`config.mk`:
```
export PLATFORM = ihp-sg13g2
export DESIGN_NAME = pc_fetch_sequencer_flat
export DESIGN_NICKNAME = d
export VERILOG_FILES = /design/src/rtl/pc_fetch_sequencer_if.sv /design/src/rtl/pc_fetch_sequencer.sv /design/src/flat_wrapper.sv
export SDC_FILE = /design/constraint.sdc
export NUM_CORES = 1
export LEC_CHECK = 0
export BUFFER_PORTS_ARGS = -buffer_cell sg13g2_buf_2
export CAP_MARGIN = 10
export CORE_ASPECT_RATIO = 1.25
export CORE_UTILIZATION = 50
export CTS_CLUSTER_DIAMETER = 150
export DETAILED_ROUTE_END_ITERATION = 10
export GPL_TIMING_DRIVEN = 0
export PLACE_DENSITY = 0.82
export SLEW_MARGIN = 20
export SYNTH_ARGS = -nofsm -noshare
export SYNTH_HDL_FRONTEND = slang
export SYNTH_SLANG_ARGS = --single-unit
```
`constraint.sdc`:
```
create_clock -name clk -period 6.1 [get_ports clk]
set_clock_uncertainty 0.2 [all_clocks]
set_input_delay 0.61 -clock clk [delete_from_list [all_inputs] [get_ports clk]]
set_output_delay 0.61 -clock clk [all_outputs]
set_load 0.005 [all_outputs]
```
`src/rtl/pc_fetch_sequencer_if.sv`:
```
// Signal bundle between pc_fetch_sequencer, instruction memory and the decoder.
// The master modport is the sequencer side; slave is the memory/decoder side.
interface pc_fetch_sequencer_if;
    logic        imem_req;
    logic [15:0] imem_addr;
    logic        imem_ack;
    logic [15:0] imem_data;
    logic        instr_valid;
    logic [15:0] instr;
    logic        instr_ready;
    logic        jmp_valid;
    logic [15:0] jmp_target;
    logic        br_valid;
    logic        br_taken;
    logic [11:0] br_offset;
    logic        halt;
    logic        halted;
    logic [15:0] pc;

    modport master (
        output imem_req,
        output imem_addr,
        input  imem_ack,
        input  imem_data,
        output instr_valid,
        output instr,
        input  instr_ready,
        input  jmp_valid,
        input  jmp_target,
        input  br_valid,
        input  br_taken,
        input  br_offset,
        input  halt,
        output halted,
        output pc
    );

    modport slave (
        input  imem_req,
        input  imem_addr,
        output imem_ack,
        output imem_data,
        input  instr_valid,
        input  instr,
        output instr_ready,
        output jmp_valid,
        output jmp_target,
        output br_valid,
        output br_taken,
        output br_offset,
        output halt,
        input  halted,
        input  pc
    );
endinterface

```
`src/rtl/pc_fetch_sequencer.sv`:
```
// Program counter and single-outstanding instruction fetch controller for the 16-bit lab CPU.
// Fetches one word per req/ack handshake and hands it to the decoder over valid/ready.
module pc_fetch_sequencer #(
    parameter logic [15:0] RESET_PC = 16'h0000
) (
    input  logic                 clk,
    input  logic                 rst,
    pc_fetch_sequencer_if.master bus
);

    localparam logic [1:0] ST_REQ  = 2'd0;
    localparam logic [1:0] ST_HOLD = 2'd1;
    localparam logic [1:0] ST_HALT = 2'd2;

    logic [1:0]  r_state;
    logic [15:0] r_pc;
    logic        r_imem_req;
    logic        r_instr_valid;
    logic [15:0] r_instr;
    logic        r_halted;

    logic        w_ack_taken;
    logic        w_accept;
    logic [15:0] w_br_offset_ext;
    logic [15:0] w_pc_inc;
    logic [15:0] w_next_pc;

    // An ack only counts while a request is actually being driven.
    assign w_ack_taken     = (r_state == ST_REQ) && r_imem_req && bus.imem_ack;
    assign w_accept        = (r_state == ST_HOLD) && r_instr_valid && bus.instr_ready;
    assign w_br_offset_ext = {{4{bus.br_offset[11]}}, bus.br_offset};
    assign w_pc_inc        = r_pc + 16'd1;

    // NOTE: w_next_pc gets a default before any branch so no path leaves it unassigned (no latch).
    always_comb begin
        w_next_pc = w_pc_inc;
        if (bus.jmp_valid) begin
            w_next_pc = bus.jmp_target;
        end else if (bus.br_valid && bus.br_taken) begin
            w_next_pc = w_pc_inc + w_br_offset_ext;
        end
    end

    // NOTE: state uses non-blocking assignments so every register sees pre-edge values.
    always_ff @(posedge clk) begin
        if (rst) begin
            r_state       <= ST_REQ;
            r_pc          <= RESET_PC;
            r_imem_req    <= 1'b0;
            r_instr_valid <= 1'b0;
            r_instr       <= 16'h0000;
            r_halted      <= 1'b0;
        end else begin
            case (r_state)
                ST_REQ: begin
                    if (!r_imem_req) begin
                        r_imem_req <= 1'b1;
                    end else if (w_ack_taken) begin
                        r_instr       <= bus.imem_data;
                        r_instr_valid <= 1'b1;
                        r_imem_req    <= 1'b0;
                        r_state       <= ST_HOLD;
                    end
                end
                ST_HOLD: begin
                    if (w_accept) begin
                        r_pc          <= w_next_pc;
                        r_instr_valid <= 1'b0;
                        if (bus.halt) begin
                            r_state  <= ST_HALT;
                            r_halted <= 1'b1;
                        end else begin
                            // Request goes out the cycle after accept, no idle gap.
                            r_state    <= ST_REQ;
                            r_imem_req <= 1'b1;
                        end
                    end
                end
                ST_HALT: begin
                    r_imem_req    <= 1'b0;
                    r_instr_valid <= 1'b0;
                    r_halted      <= 1'b1;
                end
                default: begin
                    r_state       <= ST_REQ;
                    r_imem_req    <= 1'b0;
                    r_instr_valid <= 1'b0;
                    r_halted      <= 1'b0;
                end
            endcase
        end
    end

    assign bus.imem_req    = r_imem_req;
    assign bus.imem_addr   = r_pc;
    assign bus.instr_valid = r_instr_valid;
    assign bus.instr       = r_instr;
    assign bus.halted      = r_halted;
    assign bus.pc          = r_pc;

endmodule

```
`src/flat_wrapper.sv`:
```
// flat-port wrapper written by rule: the top's interface ports become plain ports
module pc_fetch_sequencer_flat 
#(
    parameter logic [15:0] RESET_PC = 16'h0000
)
  (clk, rst, bus_imem_req, bus_imem_addr, bus_imem_ack, bus_imem_data, bus_instr_valid, bus_instr, bus_instr_ready, bus_jmp_valid, bus_jmp_target, bus_br_valid, bus_br_taken, bus_br_offset, bus_halt, bus_halted, bus_pc);
  pc_fetch_sequencer_if bus_i ();
  input  logic clk;
  input  logic rst;
  output wire logic [$bits(bus_i.imem_req)-1:0] bus_imem_req;
  output wire logic [$bits(bus_i.imem_addr)-1:0] bus_imem_addr;
  input wire logic [$bits(bus_i.imem_ack)-1:0] bus_imem_ack;
  input wire logic [$bits(bus_i.imem_data)-1:0] bus_imem_data;
  output wire logic [$bits(bus_i.instr_valid)-1:0] bus_instr_valid;
  output wire logic [$bits(bus_i.instr)-1:0] bus_instr;
  input wire logic [$bits(bus_i.instr_ready)-1:0] bus_instr_ready;
  input wire logic [$bits(bus_i.jmp_valid)-1:0] bus_jmp_valid;
  input wire logic [$bits(bus_i.jmp_target)-1:0] bus_jmp_target;
  input wire logic [$bits(bus_i.br_valid)-1:0] bus_br_valid;
  input wire logic [$bits(bus_i.br_taken)-1:0] bus_br_taken;
  input wire logic [$bits(bus_i.br_offset)-1:0] bus_br_offset;
  input wire logic [$bits(bus_i.halt)-1:0] bus_halt;
  output wire logic [$bits(bus_i.halted)-1:0] bus_halted;
  output wire logic [$bits(bus_i.pc)-1:0] bus_pc;
  assign bus_imem_req = bus_i.imem_req;
  assign bus_imem_addr = bus_i.imem_addr;
  assign bus_i.imem_ack = bus_imem_ack;
  assign bus_i.imem_data = bus_imem_data;
  assign bus_instr_valid = bus_i.instr_valid;
  assign bus_instr = bus_i.instr;
  assign bus_i.instr_ready = bus_instr_ready;
  assign bus_i.jmp_valid = bus_jmp_valid;
  assign bus_i.jmp_target = bus_jmp_target;
  assign bus_i.br_valid = bus_br_valid;
  assign bus_i.br_taken = bus_br_taken;
  assign bus_i.br_offset = bus_br_offset;
  assign bus_i.halt = bus_halt;
  assign bus_halted = bus_i.halted;
  assign bus_pc = bus_i.pc;
  pc_fetch_sequencer #(.RESET_PC(RESET_PC)) u_core (.clk(clk), .rst(rst), .bus(bus_i));
endmodule
```
`ihp-sg13g2_excerpts/config.mk`:
```
# Some lines of ihp-sg13g2/config.mk
# A value set with ?= is a default, which the design's own settings replace.
export DONT_USE_CELLS += \
sg13g2_lgcp_1 \
sg13g2_sighold \
sg13g2_slgcp_1 \
sg13g2_dfrbp_2
export MIN_ROUTING_LAYER    ?= Metal2
export MAX_ROUTING_LAYER    ?= Metal5
```
`ihp-sg13g2_excerpts/tech.lef`:
```
# Some lines of ihp-sg13g2/lef/sg13g2_tech.lef
LAYER Metal1
  TYPE ROUTING ;
  DIRECTION HORIZONTAL ;
  PITCH 0.42 ;
  WIDTH 0.16 ;
END Metal1
LAYER Metal2
  TYPE ROUTING ;
  DIRECTION VERTICAL ;
  PITCH 0.48 ;
  WIDTH 0.20 ;
END Metal2
LAYER Metal3
  TYPE ROUTING ;
  DIRECTION HORIZONTAL ;
  PITCH 0.42 ;
  WIDTH 0.20 ;
END Metal3
LAYER Metal4
  TYPE ROUTING ;
  DIRECTION VERTICAL ;
  PITCH 0.48 ;
  WIDTH 0.20 ;
END Metal4
LAYER Metal5
  TYPE ROUTING ;
  DIRECTION HORIZONTAL ;
  PITCH 0.42 ;
  WIDTH 0.20 ;
END Metal5
# Some lines of ihp-sg13g2/lef/sg13g2_stdcell.lef
SITE CoreSite
  CLASS CORE ;
  SIZE 0.48 BY 3.78 ;
END CoreSite
```
`ihp-sg13g2_excerpts/setRC.tcl`:
```
# Some lines of ihp-sg13g2/setRC.tcl
# kohm/um and pF/um, for estimates until the routed wires are extracted.
set_layer_rc -layer Metal2 -resistance 2.53519E-03 -capacitance 1.69121E-04
set_layer_rc -layer Metal3 -resistance 1.54329E-03 -capacitance 1.82832E-04
set_layer_rc -layer Metal4 -resistance 6.31424E-04 -capacitance 1.66454E-04
set_layer_rc -layer Metal5 -resistance 6.84051E-04 -capacitance 8.57431E-05
set_wire_rc -signal -resistance 2.07259E-03 -capacitance 1.73072E-04
set_wire_rc -clock -resistance 2.48603E-03 -capacitance 1.44812E-04
```
`ihp-sg13g2_excerpts/cells.lib`:
```
/* Parts of the Liberty data used for synthesis and timing (excerpt, values as in the source). It
   holds, for a selection of cell families, the type with the most total area after synthesis of the
   first run. It also covers part of the worst setup path after layout of the first run. Delay
   tables are given for some arcs of that path, cut to the rows and columns near its slews and
   loads. Other cells, attributes and tables are omitted. */
/* ihp-sg13g2/lib/sg13g2_stdcell_typ_1p20V_25C.lib */
library (sg13g2_stdcell_typ_1p20V_25C) {
  delay_model : table_lookup;
  capacitive_load_unit (1,pf);
  leakage_power_unit : "1pW";
  time_unit : "1ns";
  voltage_unit : "1V";
  nom_temperature : 25;
  nom_voltage : 1.2;
  operating_conditions (sg13g2_stdcell_typ_1p20V_25C) {
    process : 1;
    temperature : 25;
    voltage : 1.2;
  }
  lu_table_template (TIMING_DELAY_7x7ds1) {
    variable_1 : input_net_transition;
    variable_2 : total_output_net_capacitance;
  }
  cell (sg13g2_a21oi_1) {
    area : 9.072;
    cell_leakage_power : 114.477;
    pin (Y) {
      direction : "output";
      function : "!((A1*A2)+B1)";
      timing () {
        related_pin : "A1";
        timing_sense : negative_unate;
        timing_type : combinational;
        cell_fall (TIMING_DELAY_7x7ds1) {
          index_1 ("0.174, 0.3294");
          index_2 ("0.001, 0.0234");
          values ( \
            "0.0868663, 0.213236", \
            "0.112125, 0.271752" \
          );
        }
      }
    }
    pin (A1) {
      direction : "input";
      capacitance : 0.00301392;
    }
    pin (A2) {
      direction : "input";
      capacitance : 0.00304949;
    }
    pin (B1) {
      direction : "input";
      capacitance : 0.00287829;
    }
  }
  cell (sg13g2_and2_2) {
    area : 10.8864;
    pin (X) {
      direction : "output";
      function : "(A*B)";
      timing () {
        related_pin : "B";
        timing_sense : positive_unate;
        timing_type : combinational;
        cell_fall (TIMING_DELAY_7x7ds1) {
          index_1 ("0.0966, 0.174");
          index_2 ("0.001, 0.0468");
          values ( \
            "0.114146, 0.179688", \
            "0.142229, 0.209803" \
          );
        }
      }
    }
    pin (A) {
      direction : "input";
      capacitance : 0.00253864;
    }
    pin (B) {
      direction : "input";
      capacitance : 0.00255322;
    }
  }
  cell (sg13g2_dfrbpq_1) {
    area : 48.9888;
    cell_leakage_power : 510.516;
    pin (Q) {
      direction : "output";
      function : "IQ";
    }
    pin (CLK) {
      direction : "input";
      capacitance : 0.00276968;
    }
    pin (D) {
      direction : "input";
      capacitance : 0.00141962;
    }
    pin (RESET_B) {
      direction : "input";
      capacitance : 0.00508666;
    }
    ff (IQ,IQN) {
      clear : "RESET_B'";
      clocked_on : "CLK";
      next_state : "D";
    }
  }
  cell (sg13g2_nand2_1) {
    area : 7.2576;
    cell_leakage_power : 81.2456;
    pin (Y) {
      direction : "output";
      function : "!(A*B)";
    }
    pin (A) {
      direction : "input";
      capacitance : 0.00288593;
    }
    pin (B) {
      direction : "input";
      capacitance : 0.00297812;
    }
  }
  cell (sg13g2_nand4_1) {
    area : 10.8864;
    pin (Y) {
      direction : "output";
      function : "!(A*B*C*D)";
      timing () {
        related_pin : "B";
        timing_sense : negative_unate;
        timing_type : combinational;
        cell_fall (TIMING_DELAY_7x7ds1) {
          index_1 ("0.0186, 0.0966, 0.174, 0.3294");
          index_2 ("0.001, 0.0234");
          values ( \
            "0.0712232, 0.249198", \
            "0.0971045, 0.281225", \
            "0.115536, 0.311595", \
            "0.142168, 0.366828" \
          );
        }
      }
    }
    pin (A) {
      direction : "input";
      capacitance : 0.00287103;
    }
    pin (B) {
      direction : "input";
      capacitance : 0.00301034;
    }
    pin (C) {
      direction : "input";
      capacitance : 0.00302907;
    }
    pin (D) {
      direction : "input";
      capacitance : 0.00299934;
    }
  }
  cell (sg13g2_nor4_2) {
    area : 21.7728;
    pin (Y) {
      direction : "output";
      function : "!(A+B+C+D)";
      timing () {
        related_pin : "B";
        timing_sense : negative_unate;
        timing_type : combinational;
        cell_rise (TIMING_DELAY_7x7ds1) {
          index_1 ("0.0186, 0.0966, 0.174");
          index_2 ("0.001, 0.0468");
          values ( \
            "0.106402, 0.381209", \
            "0.131772, 0.407908", \
            "0.148284, 0.429142" \
          );
        }
      }
    }
    pin (A) {
      direction : "input";
      capacitance : 0.00575888;
    }
    pin (B) {
      direction : "input";
      capacitance : 0.00571716;
    }
    pin (C) {
      direction : "input";
      capacitance : 0.00567206;
    }
    pin (D) {
      direction : "input";
      capacitance : 0.00553397;
    }
  }
}
```
# Word-level counts from Yosys, hierarchy flattened
# Index checks and enable logic that the tools add are counted.
op_classes:
  mul: 0
  div_mod_pow: 0
  bitwise: 2
  n_eq_ne: 7
  n_lt_le_gt_ge: 0
  reduce_logical: 12
  addsub: 2
  shifts: 0
  n_mux: 19
ops:
  columns: ["op", "n"]
  rows:
  - ["$mux 16", 2]
  - ["$add 16x1->16 const B", 1]
  - ["$add 16x16->16", 1]
  - ["$mux 1", 9]
  - ["$reduce_and 3->1", 3]
  - ["$mux 2", 4]
  - ["$ne 2x1->1 const B", 3]
  - ["$pmux 2 s3", 1]
  - ["$logic_and 1x1->1", 5]
  - ["$ne 2x2->1 const B", 2]
  - ["$pmux 1 s2", 2]
  - ["$reduce_and 2->1", 2]
  - ["$reduce_and 4->1", 1]
  - ["$pmux 1 s3", 1]
  - ["$eq 2x1->1 const B", 1]
  - ["$eq 2x2->1 const B", 1]
  - ["$logic_not 2->1", 1]
  - ["$not 1->1", 2]
word_totals:
  ram_bits: 0
  wordCells: 48
  input_bits: 52
  n_memories: 0
  romBits: 0
  latch_bits: 0
  output_inout_bits: 51
  regBits: 37

# Logic depth before layout (Yosys ltp)
# Gate-level depths: netlist of the first run.
depth:
  ltp_word: 6
  mapped_depth: 14
  ltp_nobuf: 11

# Worst setup path after synthesis of the first run
# No wires, ideal clock.
synth_timing:
  path_type: "input -> register"
  from: "in bus_br_offset[0]"
  to: "reg u_core.r_pc[10] (netlist: u_core.bus.imem_addr[10])"
  required_time_ps: 5773
  setup_ps: 127
  path_buffers: 1
  slack_ps: 3414
  cell_stages: 12
  t_arrival_ps: 2359
  cell_sequence: "buf_4 -> o21ai_1 -> a221oi_1 -> a21oi_1 -> nor4_2 -> a21o_2 -> nand3_1 -> a221oi_1 -> nand4_1 -> mux2_1 -> nand4_1 -> o21ai_1"
synth_via:
  elab_chain_len: 3
synth_lines:
  columns: ["item", "line", "rtl"]
  rows:
  - ["from (decl)", "flat_wrapper.sv:21", "input wire logic [$bits(bus_i.br_offset)-1:0] bus_br_offset;"]
  - ["$add 16x16->16", "pc_fetch_sequencer.sv:40", "w_next_pc = w_pc_inc + w_br_offset_ext;"]
  - ["$mux 16", "pc_fetch_sequencer.sv:39", "end else if (bus.br_valid && bus.br_taken) begin"]
  - ["$mux 16", "pc_fetch_sequencer.sv:37", "if (bus.jmp_valid) begin"]
  - ["to (signal assigned)", "pc_fetch_sequencer.sv:67", "r_pc <= w_next_pc;"]
  - ["to (decl)", "pc_fetch_sequencer.sv:16", "logic [15:0] r_pc;"]
# No other way between the ends.
# A chain may end at the register's enable or synchronous reset.

# Final worst setup path of the first run
layout_timing:
  from: "reg u_core.r_pc[1] (netlist: u_core.bus.imem_addr[1])"
  to: "reg u_core.r_pc[10] (netlist: u_core.bus.imem_addr[10])"
layout_via:
  elab_chain_len: 4
layout_lines:
  columns: ["item", "line", "rtl"]
  rows:
  - ["$add 16x1->16 *", "pc_fetch_sequencer.sv:32", "assign w_pc_inc = r_pc + 16'd1;"]
  - ["$add 16x16->16", "pc_fetch_sequencer.sv:40", null]
  - ["$mux 16 *", "pc_fetch_sequencer.sv:39", null]
  - ["$mux 16 *", "pc_fetch_sequencer.sv:37", null]
# Mark *: on every way between the ends. The rest lies on a longest branch, timed or not.

# Cells and area after synthesis of the first run, for the excerpt's cell types
synth_cell_usage:
  columns: ["cell", "n", "area_um2"]
  rows:
  - ["dfrbpq_1", 37, 1812.6]
  - ["a21oi_1", 58, 526.2]
  - ["nand2_1", 69, 500.8]
  - ["nand4_1", 15, 163.3]
  - ["nor4_2", 2, 43.5]
  - ["and2_2", 1, 10.9]
  - ["types not in the excerpt (33)", 320, 3305.3]
  - ["all cells", 502, 6362.6]

# Worst setup path after layout of the first run, arc by arc
# Loads are pin plus wire capacitance. Wire resistance can move a delay away from a plain table lookup.
layout_path_start:
  path_type: "register -> register"
  launch_clk_at_ns: 0.2216
layout_path_arcs:
  columns: ["cell", "pins", "edges", "input_wire_delay_ns", "in_slew_ns", "fanout", "load_pF", "cell_delay_ns", "t_out_ns"]
  rows:
  - ["dfrbpq_1", "CLK -> Q", "rise -> fall", 0.0000, 0.0413, 4, 0.0297, 0.2340, 0.4556]
  - ["buf_16", "A -> X", "fall -> fall", 0.0002, 0.0967, 3, 0.0176, 0.1032, 0.5590]
  - ["buf_1", "A -> X", "fall -> fall", 0.0003, 0.0220, 8, 0.0369, 0.1393, 0.6986]
  - ["and2_2", "B -> X", "fall -> fall", 0.0002, 0.1193, 2, 0.0082, 0.1327, 0.8315]
  - ["a221oi_1", "A2 -> Y", "fall -> rise", 0.0001, 0.0307, 4, 0.0209, 0.3005, 1.1320]
  - ["a21oi_1", "A1 -> Y", "rise -> fall", 0.0004, 0.3156, 1, 0.0079, 0.1584, 1.2909]
  - ["nor4_2", "B -> Y", "fall -> rise", 0.0001, 0.1110, 8, 0.0451, 0.4012, 1.6922]
  - ["a21o_2", "A1 -> X", "rise -> rise", 0.0010, 0.4237, 2, 0.0116, 0.2280, 1.9212]
  - ["nand3_1", "B -> Y", "rise -> fall", 0.0000, 0.0528, 4, 0.0194, 0.1787, 2.1000]
  - ["a221oi_1", "B1 -> Y", "fall -> rise", 0.0003, 0.1935, 1, 0.0048, 0.1814, 2.2816]
  - ["nand4_1", "B -> Y", "rise -> fall", 0.0000, 0.1296, 2, 0.0200, 0.2653, 2.5470]
  - ["mux2_1", "S -> X", "fall -> rise", 0.0005, 0.2502, 1, 0.0078, 0.2051, 2.7526]
  - ["nand4_1", "B -> Y", "rise -> fall", 0.0001, 0.0491, 1, 0.0037, 0.1032, 2.8558]
  - ["o21ai_1", "B1 -> Y", "fall -> rise", 0.0000, 0.1001, 1, 0.0030, 0.0592, 2.9150]
layout_capture:
  t_arrival_ns: 2.9150
  required_time_ns: 5.9895
  slack_ns: 3.0745

==> qor.txt, run 1 <==
Status: finished, final reports clean
Avg WL per Cell: 23.8 um
Fin cells: 673
# rows: 32
Leading cell type in the layout, fill and taps excluded: buf_2
Hold wc startpoint: u_core.bus.instr[14]
Pre-antenna DRT Iters: 4
H-tree Lvls: 3
Hold EP: u_core.bus.instr[14]
Cell Area, Synth: 0.00636 sq mm
Setup ws final: 3.07 ns
RR Endpoint: u_core.bus.imem_addr[10]
Worst hold margin: 0.0949 ns
Dpl hpwl: 13.3 mm
Design area: 0.00784 sq mm
CTS tree: done
Worst path required time: 5.99 ns
GR Overflow Total: 0
I/O pin total: 103
Synth area leader: dfrbpq_1
Tmin final: 3.03 ns
Total Nets Final: 724
Largest cells by area after synthesis: dfrbpq_1 (28%), a21oi_1 (8.3%), nand2_1 (7.9%), o21ai_1 (5.3%), buf_1 (5.0%)
Area post-placement: 0.00769 sq mm
Measured slew at the worst slew-check pin: 0.424 ns
WL final: 16.0 mm
Max cap viols: 0
Tot GR Track Use: 0.100
Startpoint Class: flip-flop
Maximum vdd drop: 1.49 mV
Placed Cells: 661
Final Max Slew Viols: 0
Hold depth: 2
Minimum setup slack among reg-to-reg paths: 3.07 ns
Antenna diodes: 0
First-pass GRT wire length: 25.2 mm
Max-fanout violation count: 0
Final Setup Violations: 0
Distinct cells, synth: 39
Cell count after synthesis: 502
Worst-case reg-to-reg path depth: 13
CP endpoint kind: flip-flop
Drt via density: 6.13
Register area share after synthesis: 0.285
Fmax: 331 MHz
Die Y: 161 um
CTS root buffer: buf_4
Hold Fails Final Rpt: 0
# Post-CTS Setup Buffers: 0
Drt initial violations: 390
Post-route Metal2 wirelength: 8.75 mm
Critical Path AT: 2.92 ns
Die width: 136 um
CP Class: flip-flop to flip-flop
Post-CTS Resized: 0
Leakage power: 0.301 uW
Final period utilization: 0.496
# DRC: 0
Insertion delay to the later sink of the worst-skew pair: 0.23 ns
Avg Cell Area, Syn: 12.7 sq um
Core area: 0.0121 sq mm
PD cells: 70.3 mW/mm^2
Initial antenna violation count: 0
N_taps: 0
CTS Buf Count: 9
Initial core utilization: 0.524
Worst-path maximum fanout: 8
Area share of the largest cell type after synthesis: 0.285
Most used DFF post-synth: dfrbpq_1
Max_slew headroom: 0.831
RSZ-0062 raised after global routing: no
#FFs+latches synth: 37
CTS Buffer Depth: 2
DRT antenna net count: 0
I/O Buffers: 97
Hold buffer count at CTS: 0
Setup_tns: 0 ns
HP Class: flip-flop to flip-flop
Most frequent cells in the layout: buf_2 (98), buf_1 (70), nand2_1 (69)
Reg2reg start: u_core.bus.imem_addr[1]
Clock sinks: 37
Total number of vias: 4126
RD Place Congestion: 0.544
Pre-CTS WS: 2.98 ns
Clock Pin Slew Worst Setup and Hold Paths: 0.04 ns
Die Area: 0.0219 sq mm
Metal3 Routed Length: 6.10 mm
Largest net degree at the start of global routing: 9
Syn-to-layout area delta: 23.2%
Vias in the first global route: 3857
WL Metal4: 1.16 mm
Yosys warning total: 1
Share of cells above drive strength 1: 0.205
-- sequential cells by signal (all words and copies together), names as in the netlist --
signal and cells:
u_core.bus.imem_req 1, u_core.bus.instr 16, u_core.bus.imem_addr 16, u_core.bus.instr_valid 1, u_core.bus.halted 1, u_core.r_state 2
-- worst max-delay path by stage --
stage,startpoint,to,slack [ns]
detailed placement,bus_br_offset[2],u_core.bus.imem_addr[10],2.98
global placement,bus_br_offset[2],u_core.bus.imem_addr[10],3.09
floorplan,bus_br_offset[0],u_core.bus.imem_addr[10],3.41
finish,u_core.bus.imem_addr[1],u_core.bus.imem_addr[10],3.07
CTS,u_core.bus.imem_addr[1],u_core.bus.imem_addr[10],3.15
global route,u_core.bus.imem_addr[1],u_core.bus.imem_addr[10],2.88
-- area by class of cell --
cell class	count	area, sq um
plain buffers	61	695
flip-flops and latches	37	1810
tie cells	37	269
inverters	19	105
fillers	695	4290
clock inverters	3	16.3
repair buffers	123	1070
clock buffers	9	131
multi-input cells	384	3740
-- worst max-delay path, stage by stage (launching register included) --
cell	delay, ns
dfrbpq_1	0.23
buf_16	0.10
buf_1	0.14
and2_2	0.13
a221oi_1	0.30
a21oi_1	0.16
nor4_2	0.40
a21o_2	0.23
nand3_1	0.18
a221oi_1	0.18
nand4_1	0.27
mux2_1	0.21
nand4_1	0.10
o21ai_1	0.06
-- routing by layer --
metal / part of all wire / GRT usage
Metal3: 0.38 / 0.136
Metal4: 0.072 / 0.00475
Metal5: 0 / 0
Metal2: 0.55 / 0.274
-- cells in the mapped netlist (all sizes together) (13+ instances only) --
| cell | instances |
|---|---|
| a22oi | 13 |
| buf | 61 |
| nand4 | 15 |
| a221oi | 13 |
| nor2 | 39 |
| o21ai | 37 |
| nor3 | 18 |
| a21oi | 62 |
| nand2 | 69 |
| inv | 19 |
| dfrbpq | 37 |
| nand3 | 21 |
-- logic make-up (layout without fill, tap and decap cells) --
logic type / after synthesis / after routing / synth area share
simple gates: 232 / 232 / 0.329
compound gates: 135 / 135 / 0.217
buf+inv: 80 / 215 / 0.126
flops: 37 / 37 / 0.285
xor+xnor: 10 / 10 / 0.0228
mux: 7 / 7 / 0.0200
other cells: 1 / 37 / 0.00114
-- power breakdown --
group	switching, uW	total [uW]	internal, uW
combinational	50.9	90.3	39.4
clock	58.4	114	55.6
sequential	4.50	347	342
total	114	551	437
-- metrics by stage --
stage,utilization,power [uW]
after floorplan,-,402
after global placement,0.618,433
after detailed placement,0.634,440
after CTS,0.646,552
after global routing,0.646,573
final,0.646,551
(Power assumes the default switching activity.)
==> run 2: changes to the inputs <==
ABC_AREA = 1   (was unset)
PLACE_DENSITY = 0.86   (was 0.82)
clock period = 3.05 ns   (was 6.1 ns; I/O delays follow)
==> run 2 against run 1 <==
Effect of this change:
- register-to-register slack lost 2.6 ns
- sequential power grew 100%
- largest cell class unchanged
- critical path depth grew 7
- power grew 93%
- final cell count shrank 18%
==> qor.txt, run 2 <==
# DRC: 0 (unchanged)
Comb pwr share: 0.132 (was 0.164)
Largest cells by area after synthesis: dfrbpq_1 (37%), a21oi_1 (11%), nand2_1 (8.0%), o21ai_1 (6.5%), inv_1 (5.7%) (was dfrbpq_1 (28%), a21oi_1 (8.3%), nand2_1 (7.9%), o21ai_1 (5.3%), buf_1 (5.0%))
Most frequent cells in the layout: buf_2 (100), a21oi_1 (57), inv_1 (54), nand2_1 (54), buf_1 (45) (was buf_2 (98), buf_1 (70), nand2_1 (69))
Pre-antenna DRT Iters: 4 (unchanged)
Startpoint Class: flip-flop (unchanged)
Die width: 124 um (was 136 um)
Most used DFF post-synth: dfrbpq_1 (unchanged)
Max_slew headroom: 0.900 (was 0.831)
Worst-path maximum fanout: 8 (unchanged)
Tmin final: 2.55 ns (was 3.03 ns)
N_taps: 0 (unchanged)
Leakage power: 0.216 uW (was 0.301 uW)
Fillers: 509 (was 695)
Dpl hpwl: 9.70 mm (was 13.3 mm)
Syn-to-layout area delta: 28.9% (was 23.2%)
CP Class: flip-flop to flip-flop (unchanged)
Clock sinks: 37 (unchanged)
Area share of the largest cell type after synthesis: 0.370 (was 0.285)
GR Overflow Total: 0 (unchanged)
Max-fanout violation count: 0 (unchanged)
Cell count after synthesis: 390 (was 502)
Cell Area, Synth: 0.00490 sq mm (was 0.00636 sq mm)
First-pass GRT wire length: 18.4 mm (was 25.2 mm)
WL final: 11.6 mm (was 16.0 mm)
Antenna diodes: 0 (unchanged)
Slowest stage delay, CP: 0.28 ns (was 0.40 ns)
Metal3 Routed Length: 4.70 mm (was 6.10 mm)
# Post-CTS Setup Buffers: 0 (unchanged)
Vias in the first global route: 2901 (was 3857)
Hold depth: 2 (unchanged)
I/O Buffers: 100 (was 97)
Worst hold margin: 0.0710 ns (was 0.0949 ns)
CTS Buf Count: 9 (unchanged)
Post-synthesis xor/xnor area fraction: 0.0770 (was 0.0228)
Complex-gate fraction of the synthesized area: 0.199 (was 0.217)
Post-route Metal2 wirelength: 6.43 mm (was 8.75 mm)
Final period utilization: 0.836 (was 0.496)
Mux cell area share after synthesis: 0 (was 0.0200)
Critical Path AT: 2.45 ns (was 2.92 ns)
Share of cells above drive strength 1: 0.245 (was 0.205)
Status: finished, final reports clean (unchanged)
Hold Fails Final Rpt: 0 (unchanged)
RD Place Congestion: 0.566 (was 0.544)
Largest family of logic cells by synthesized area: simple AND/OR/NAND/NOR gates (unchanged)
CTS tree: done (unchanged)
CP endpoint kind: flip-flop (unchanged)
Die Area: 0.0180 sq mm (was 0.0219 sq mm)
Yosys warning total: 1 (unchanged)
Worst-case reg-to-reg path depth: 20 (was 13)
Setup_tns: 0 ns (unchanged)
Fmax: 392 MHz (was 331 MHz)
Drt via density: 5.16 (was 6.13)
Die Y: 146 um (was 161 um)
CTS Buffer Depth: 2 (unchanged)
Maximum vdd drop: 3.07 mV (was 1.49 mV)
Tot GR Track Use: 0.0900 (was 0.100)
#FFs+latches synth: 37 (unchanged)
Synth area leader: dfrbpq_1 (unchanged)
Switching Share: 0.193 (was 0.207)
Avg WL per Cell: 21.0 um (was 23.8 um)
Drt initial violations: 220 (was 390)
Core area: 0.00930 sq mm (was 0.0121 sq mm)
Slowest CP cell: dfrbpq_1 (was nor4_2)
Internal Power: 860 uW (was 437 uW)
WL Metal4: 467 um (was 1.16 mm)
Share of power burned in registers: 0.653 (was 0.629)
Minimum setup slack among reg-to-reg paths: 0.50 ns (was 3.07 ns)
Psw: 206 uW (was 114 uW)
CTS root buffer: buf_4 (unchanged)
Register area share after synthesis: 0.370 (was 0.285)
Largest net degree at the start of global routing: 9 (unchanged)
I/O pin total: 103 (unchanged)
Final Max Slew Viols: 0 (unchanged)
Cell mode on critical path: nand2_1
Leading cell type in the layout, fill and taps excluded: buf_2 (unchanged)
Critical-path cell list: nand3_1, nor3_2, nand2_2, nor2_2, xor2_1, nor2_1, nor2_2, nand4_1, nand2_1, nand2b_1, nand2_1, nand3b_1, nand2_1, nand3_1, nand2_1, nand2_1, nand2_1, nand3_1, nand2_1, a21oi_1 (was buf_16, buf_1, and2_2, a221oi_1, a21oi_1, nor4_2, a21o_2, nand3_1, a221oi_1, nand4_1, mux2_1, nand4_1, o21ai_1)
Insertion delay to the later sink of the worst-skew pair: 0.22 ns (was 0.23 ns)
Clock share of power: 0.215 (was 0.207)
Max cap viols: 0 (unchanged)
RSZ-0062 raised after global routing: no (unchanged)
Avg Cell Area, Syn: 12.6 sq um (was 12.7 sq um)
Distinct cells, synth: 27 (was 39)
Worst path required time: 2.95 ns (was 5.99 ns)
Total Nets Final: 603 (was 724)
Total number of vias: 2850 (was 4126)
DRT antenna net count: 0 (unchanged)
Clock Pin Slew Worst Setup and Hold Paths: 0.05 ns (was 0.04 ns)
Overall power: 1070 uW (was 551 uW)
Hold buffer count at CTS: 0 (unchanged)
Initial antenna violation count: 0 (unchanged)
Final Setup Violations: 0 (unchanged)
Post-synthesis simple-gate area fraction: 0.249 (was 0.329)
Measured slew at the worst slew-check pin: 0.250 ns (was 0.424 ns)
PD cells: 169 mW/mm^2 (was 70.3 mW/mm^2)
Initial core utilization: 0.527 (was 0.524)
Most frequent cell after synthesis: a21oi_1 (was nand2_1)
# rows: 28 (was 32)
H-tree Lvls: 3 (unchanged)
Core Util, Final: 0.679 (was 0.646)
Synth top cells by count: a21oi_1 (57), nand2_1 (54), inv_1 (51) (was nand2_1 (69), a21oi_1 (58), buf_1 (44))
Post-CTS Resized: 0 (unchanged)
HP Class: primary input to flip-flop (was flip-flop to flip-flop)
-- run 2: cell types whose count changed after synthesis, moves of 10 or more --
cell	before	now
inv_1	18	51
nor3_1	18	0
nor2_1	39	23
nand2_1	69	54
nand4_1	15	1
buf_1	44	31
a22oi_1	13	1
nand2_2	0	11
nor4_1	10	0
-- run 2: power by group through the flow --
stage                     sequential (uW)  clock [uW]  combinational (uW)
after floorplan                       704           0                73.6
after global placement                704           0                 131
after detailed placement              705           0                 139
after CTS                             696         236                 140
after global routing                  698         257                 158
final                                 696         229                 141
-- run 2: final cells by class --
class	instances	area [sq um]	area share
Multi-Input combinational cell	269	2570	0.407
Sequential cell	37	1810	0.287
Clock inverter	3	16.3	0.00259
Inverter	52	285	0.0451
Timing Repair Buffer	114	1010	0.160
Tie cell	37	269	0.0425
Buffer	31	225	0.0356
Clock buffer	9	131	0.0207
-- run 2: logic make-up after synthesis --
family / count (synthesis)
flip-flops: 37
other: 1
buffers and inverters: 83
AO/OA/AOI/OAI: 102
XOR/XNOR: 26
AND/OR/NAND/NOR: 141
-- run 2: final timing paths --
path                                              start                  endpoint
worst max-delay path            u_core.bus.imem_addr[0]  u_core.bus.imem_addr[14]
worst min-delay path                                rst   u_core.bus.imem_addr[2]
worst max register to register  u_core.bus.imem_addr[0]  u_core.bus.imem_addr[14]
worst min register to register     u_core.bus.instr[13]      u_core.bus.instr[13]
-- run 2: metal layers --
metal | global-route usage | share of wire | vias to the layer above
Metal5 | 0 | 0 | -
Metal4 | 0.00466 | 0.040 | 0
Metal3 | 0.129 | 0.41 | 69
Metal2 | 0.242 | 0.55 | 1222
Metal1 | - | - | 1559
-- run 2: metrics by stage --
step / setup WS (ns) / instance area [sq um] / cells
6_report: 0.499 / 6320 / 552
4_1_cts: 0.525 / 6320 / 552
3_5_place_dp: 0.548 / 6170 / 540
2_1_floorplan: 0.886 / 5160 / 426
3_3_place_gp: 0.614 / 6070 / 526
5_1_grt: 0.270 / 6320 / 552
-- run 2: critical path: cells and delay by family, from the launching register on --
family           cells  cell delay [ns]
flip-flops           1             0.28
AND/OR/NAND/NOR     18             1.72
AO/OA/AOI/OAI        1             0.07
XOR/XNOR             1             0.16
==> run 3: changes to the inputs <==
clock period = 2.54 ns   (was 3.05 ns; I/O delays follow)
==> run 3 against run 2 <==
Effect of this change:
- first-iteration DRC count grew 6.4%
- register-to-register slack got worse by 0.40 ns
- power up 20%
- via count is 4.9% higher
- sequential cell count unchanged
- routed wire length increased by 3.6%
- final area increased by 2.5%
- sequential share of layout area down 0.62 points
- die area unchanged
- clock power is 20% higher
- final cell count rose by 3.6%
- critical endpoint unchanged
==> qor.txt, run 3 (same netlist as run 2, synthesis figures left out) <==
Status: finished, final reports clean (unchanged)
Psw: 249 uW (was 206 uW)
Insertion delay to the later sink of the worst-skew pair: 0.22 ns (about the same)
Fmax: 410 MHz (was 392 MHz)
Max-fanout violation count: 0 (unchanged)
Drt initial violations: 234 (was 220)
Share of power burned in registers: 0.652 (was 0.653)
Measured slew at the worst slew-check pin: 0.226 ns (was 0.250 ns)
Initial antenna violation count: 0 (unchanged)
Final Setup Violations: 0 (unchanged)
Global Route Metal2 Usage: 0.242 (unchanged)
Die Y: 146 um (unchanged)
Family with the most delay on the worst path: simple AND/OR/NAND/NOR gates (unchanged)
Leakage power: 0.209 uW (was 0.216 uW)
Initial core utilization: 0.527 (unchanged)
CP endpoint kind: flip-flop (unchanged)
Core area: 0.00930 sq mm (unchanged)
Tot GR Track Use: 0.0900 (unchanged)
Total number of vias: 2990 (was 2850)
Dpl hpwl: 9.70 mm (unchanged)
Max cap viols: 0 (unchanged)
Max_slew headroom: 0.910 (was 0.900)
Clock sinks: 37 (unchanged)
Antenna diodes: 0 (unchanged)
H-tree Lvls: 3 (unchanged)
Hold buffer count at CTS: 0 (unchanged)
Area post-placement: 0.00617 sq mm (unchanged)
# rows: 28 (unchanged)
PD cells: 198 mW/mm^2 (was 169 mW/mm^2)
RD Place Congestion: 0.566 (unchanged)
Maximum vdd drop: 5.52 mV (was 3.07 mV)
First-pass GRT wire length: 18.4 mm (unchanged)
Final period utilization: 0.959 (was 0.836)
Die width: 124 um (unchanged)
# DRC: 0 (unchanged)
Syn-to-layout area delta: 32.1% (was 28.9%)
Total Nets Final: 623 (was 603)
Final Max Slew Viols: 0 (unchanged)
HP Class: primary input to flip-flop (unchanged)
Critical-path cell list: nand3_1, buf_1, xnor2_1, xnor2_1, nand2_1, nand2_2, nand2_2, nand3_1, nand4_1, nand2_1, nand2b_1, nand2_1, nand3b_1, nand2_1, nand3_1, nand2_1, nand2_1, nand2_1, nand3_1, nand2_1, a21oi_1 (was nand3_1, nor3_2, nand2_2, nor2_2, xor2_1, nor2_1, nor2_2, nand4_1, nand2_1, nand2b_1, nand2_1, nand3b_1, nand2_1, nand3_1, nand2_1, nand2_1, nand2_1, nand3_1, nand2_1, a21oi_1)
Pre-antenna DRT Iters: 4 (unchanged)
Avg WL per Cell: 21.0 um (about the same)
Hold Fails Final Rpt: 0 (unchanged)
Bufs and invs on worst path: 1 (was 0)
WL final: 12.0 mm (was 11.6 mm)
Switching Share: 0.194 (was 0.193)
CTS Buf Count: 9 (unchanged)
Leading cell type in the layout, fill and taps excluded: buf_2 (unchanged)
Internal Power: 1030 uW (was 860 uW)
Design area: 0.00647 sq mm (was 0.00632 sq mm)
Worst-path maximum fanout: 5 (was 8)
Comb pwr share: 0.134 (was 0.132)
Share of cells above drive strength 1: 0.245 (about the same)
Drt via density: 5.23 (was 5.16)
CTS Buffer Depth: 2 (unchanged)
Worst path required time: 2.44 ns (was 2.95 ns)
Tmin final: 2.44 ns (was 2.55 ns)
Largest net degree at the start of global routing: 9 (unchanged)
I/O pin total: 103 (unchanged)
CTS root buffer: buf_4 (unchanged)
Most frequent cells in the layout: buf_2 (100), buf_1 (65), a21oi_1 (57) (was buf_2 (100), a21oi_1 (57), inv_1 (54), nand2_1 (54), buf_1 (45))
Vias in the first global route: 2901 (unchanged)
Metal4 GRT Util: 0.00466 (unchanged)
GRT busiest layer: Metal2 (unchanged)
Slowest CP cell: nand3_1 (was dfrbpq_1)
Critical Path AT: 2.34 ns (was 2.45 ns)
Clock Pin Slew Worst Setup and Hold Paths: 0.05 ns (about the same)
Startpoint Class: flip-flop (unchanged)
CTS tree: done (unchanged)
DRT antenna net count: 0 (unchanged)
N_taps: 0 (unchanged)
Core Util, Final: 0.696 (was 0.679)
Slowest stage delay, CP: 0.22 ns (was 0.28 ns)
Cell mode on critical path: nand2_1 (unchanged)
CP Class: flip-flop to flip-flop (unchanged)
GR Util Metal3: 0.129 (unchanged)
GR Overflow Total: 0 (unchanged)
Clock share of power: 0.214 (was 0.215)
I/O Buffers: 100 (unchanged)
Die Area: 0.0180 sq mm (unchanged)
RSZ-0062 raised after global routing: yes (was no)
-- run 3: cell types whose count changed in the layout (fill, tap and decap cells not counted), sizes merged --
cell	previous run	this run
buf	154	174
-- run 3: what timing repair did --
| item | 4_1_cts | 5_1_grt |
|---|---|---|
| setup buffers | 0 | 20 |
| endpoints found under the setup margin | 0 | 5 |
| gates resized for setup | 0 | 5 |
-- run 3: per-stage QoR --
| step | worst slack (ns) | std cells | total power (uW) | hold WS [ns] | TNS [ns] |
|---|---|---|---|---|---|
| final | 0.104 | 572 | 1280 | 0.0289 | 0 |
| after global routing | -0.0568 | 572 | 1340 | 0.0204 | -0.134 |
| after CTS | 0.0152 | 552 | 1290 | 0.0223 | 0 |
| after detailed placement | 0.0378 | 540 | 1010 | 0.0794 | 0 |
| after global placement | 0.104 | 526 | 1000 | 0.0749 | 0 |
| after floorplan | 0.376 | 426 | 933 | 0.0735 | 0 |
-- run 3: routing by layer --
| metal | part of all wire | routed length (um) |
|---|---|---|
| Metal2 | 0.54 | 6460 |
| Metal3 | 0.40 | 4790 |
| Metal4 | 0.060 | 721 |
| Metal5 | 0.0031 | 37 |
-- run 3: worst paths after layout --
| check | cells past startpoint | slack [ns] | from | end |
|---|---|---|---|---|
| setup / recovery | 21 | 0.10 | u_core.bus.imem_addr[0] | u_core.bus.imem_addr[14] |
| hold reg to reg | 2 | 0.09 | u_core.bus.instr[13] | u_core.bus.instr[13] |
| hold / removal | 2 | 0.03 | rst | u_core.bus.imem_addr[2] |
| setup reg to reg | 21 | 0.10 | u_core.bus.imem_addr[0] | u_core.bus.imem_addr[14] |
-- run 3: layout make-up --
cell class | instances | area [sq um]
inverter | 52 | 285
multi-input combinational | 269 | 2580
buffer | 31 | 225
clock buffer | 9 | 131
clock inverter | 3 | 16.3
timing repair buffer | 134 | 1150
fill | 499 | 2820
sequential | 37 | 1820
tie | 37 | 269
-- run 3: power by group through the flow --
| stage | clock (uW) | sequential (uW) | combinational (uW) |
|---|---|---|---|
| 2_1_floorplan | 0 | 845 | 88.4 |
| 3_5_place_dp | 0 | 846 | 167 |
| 5_1_grt | 309 | 838 | 193 |
| 4_1_cts | 284 | 836 | 168 |
| 3_3_place_gp | 0 | 845 | 157 |
| 6_report | 275 | 836 | 172 |
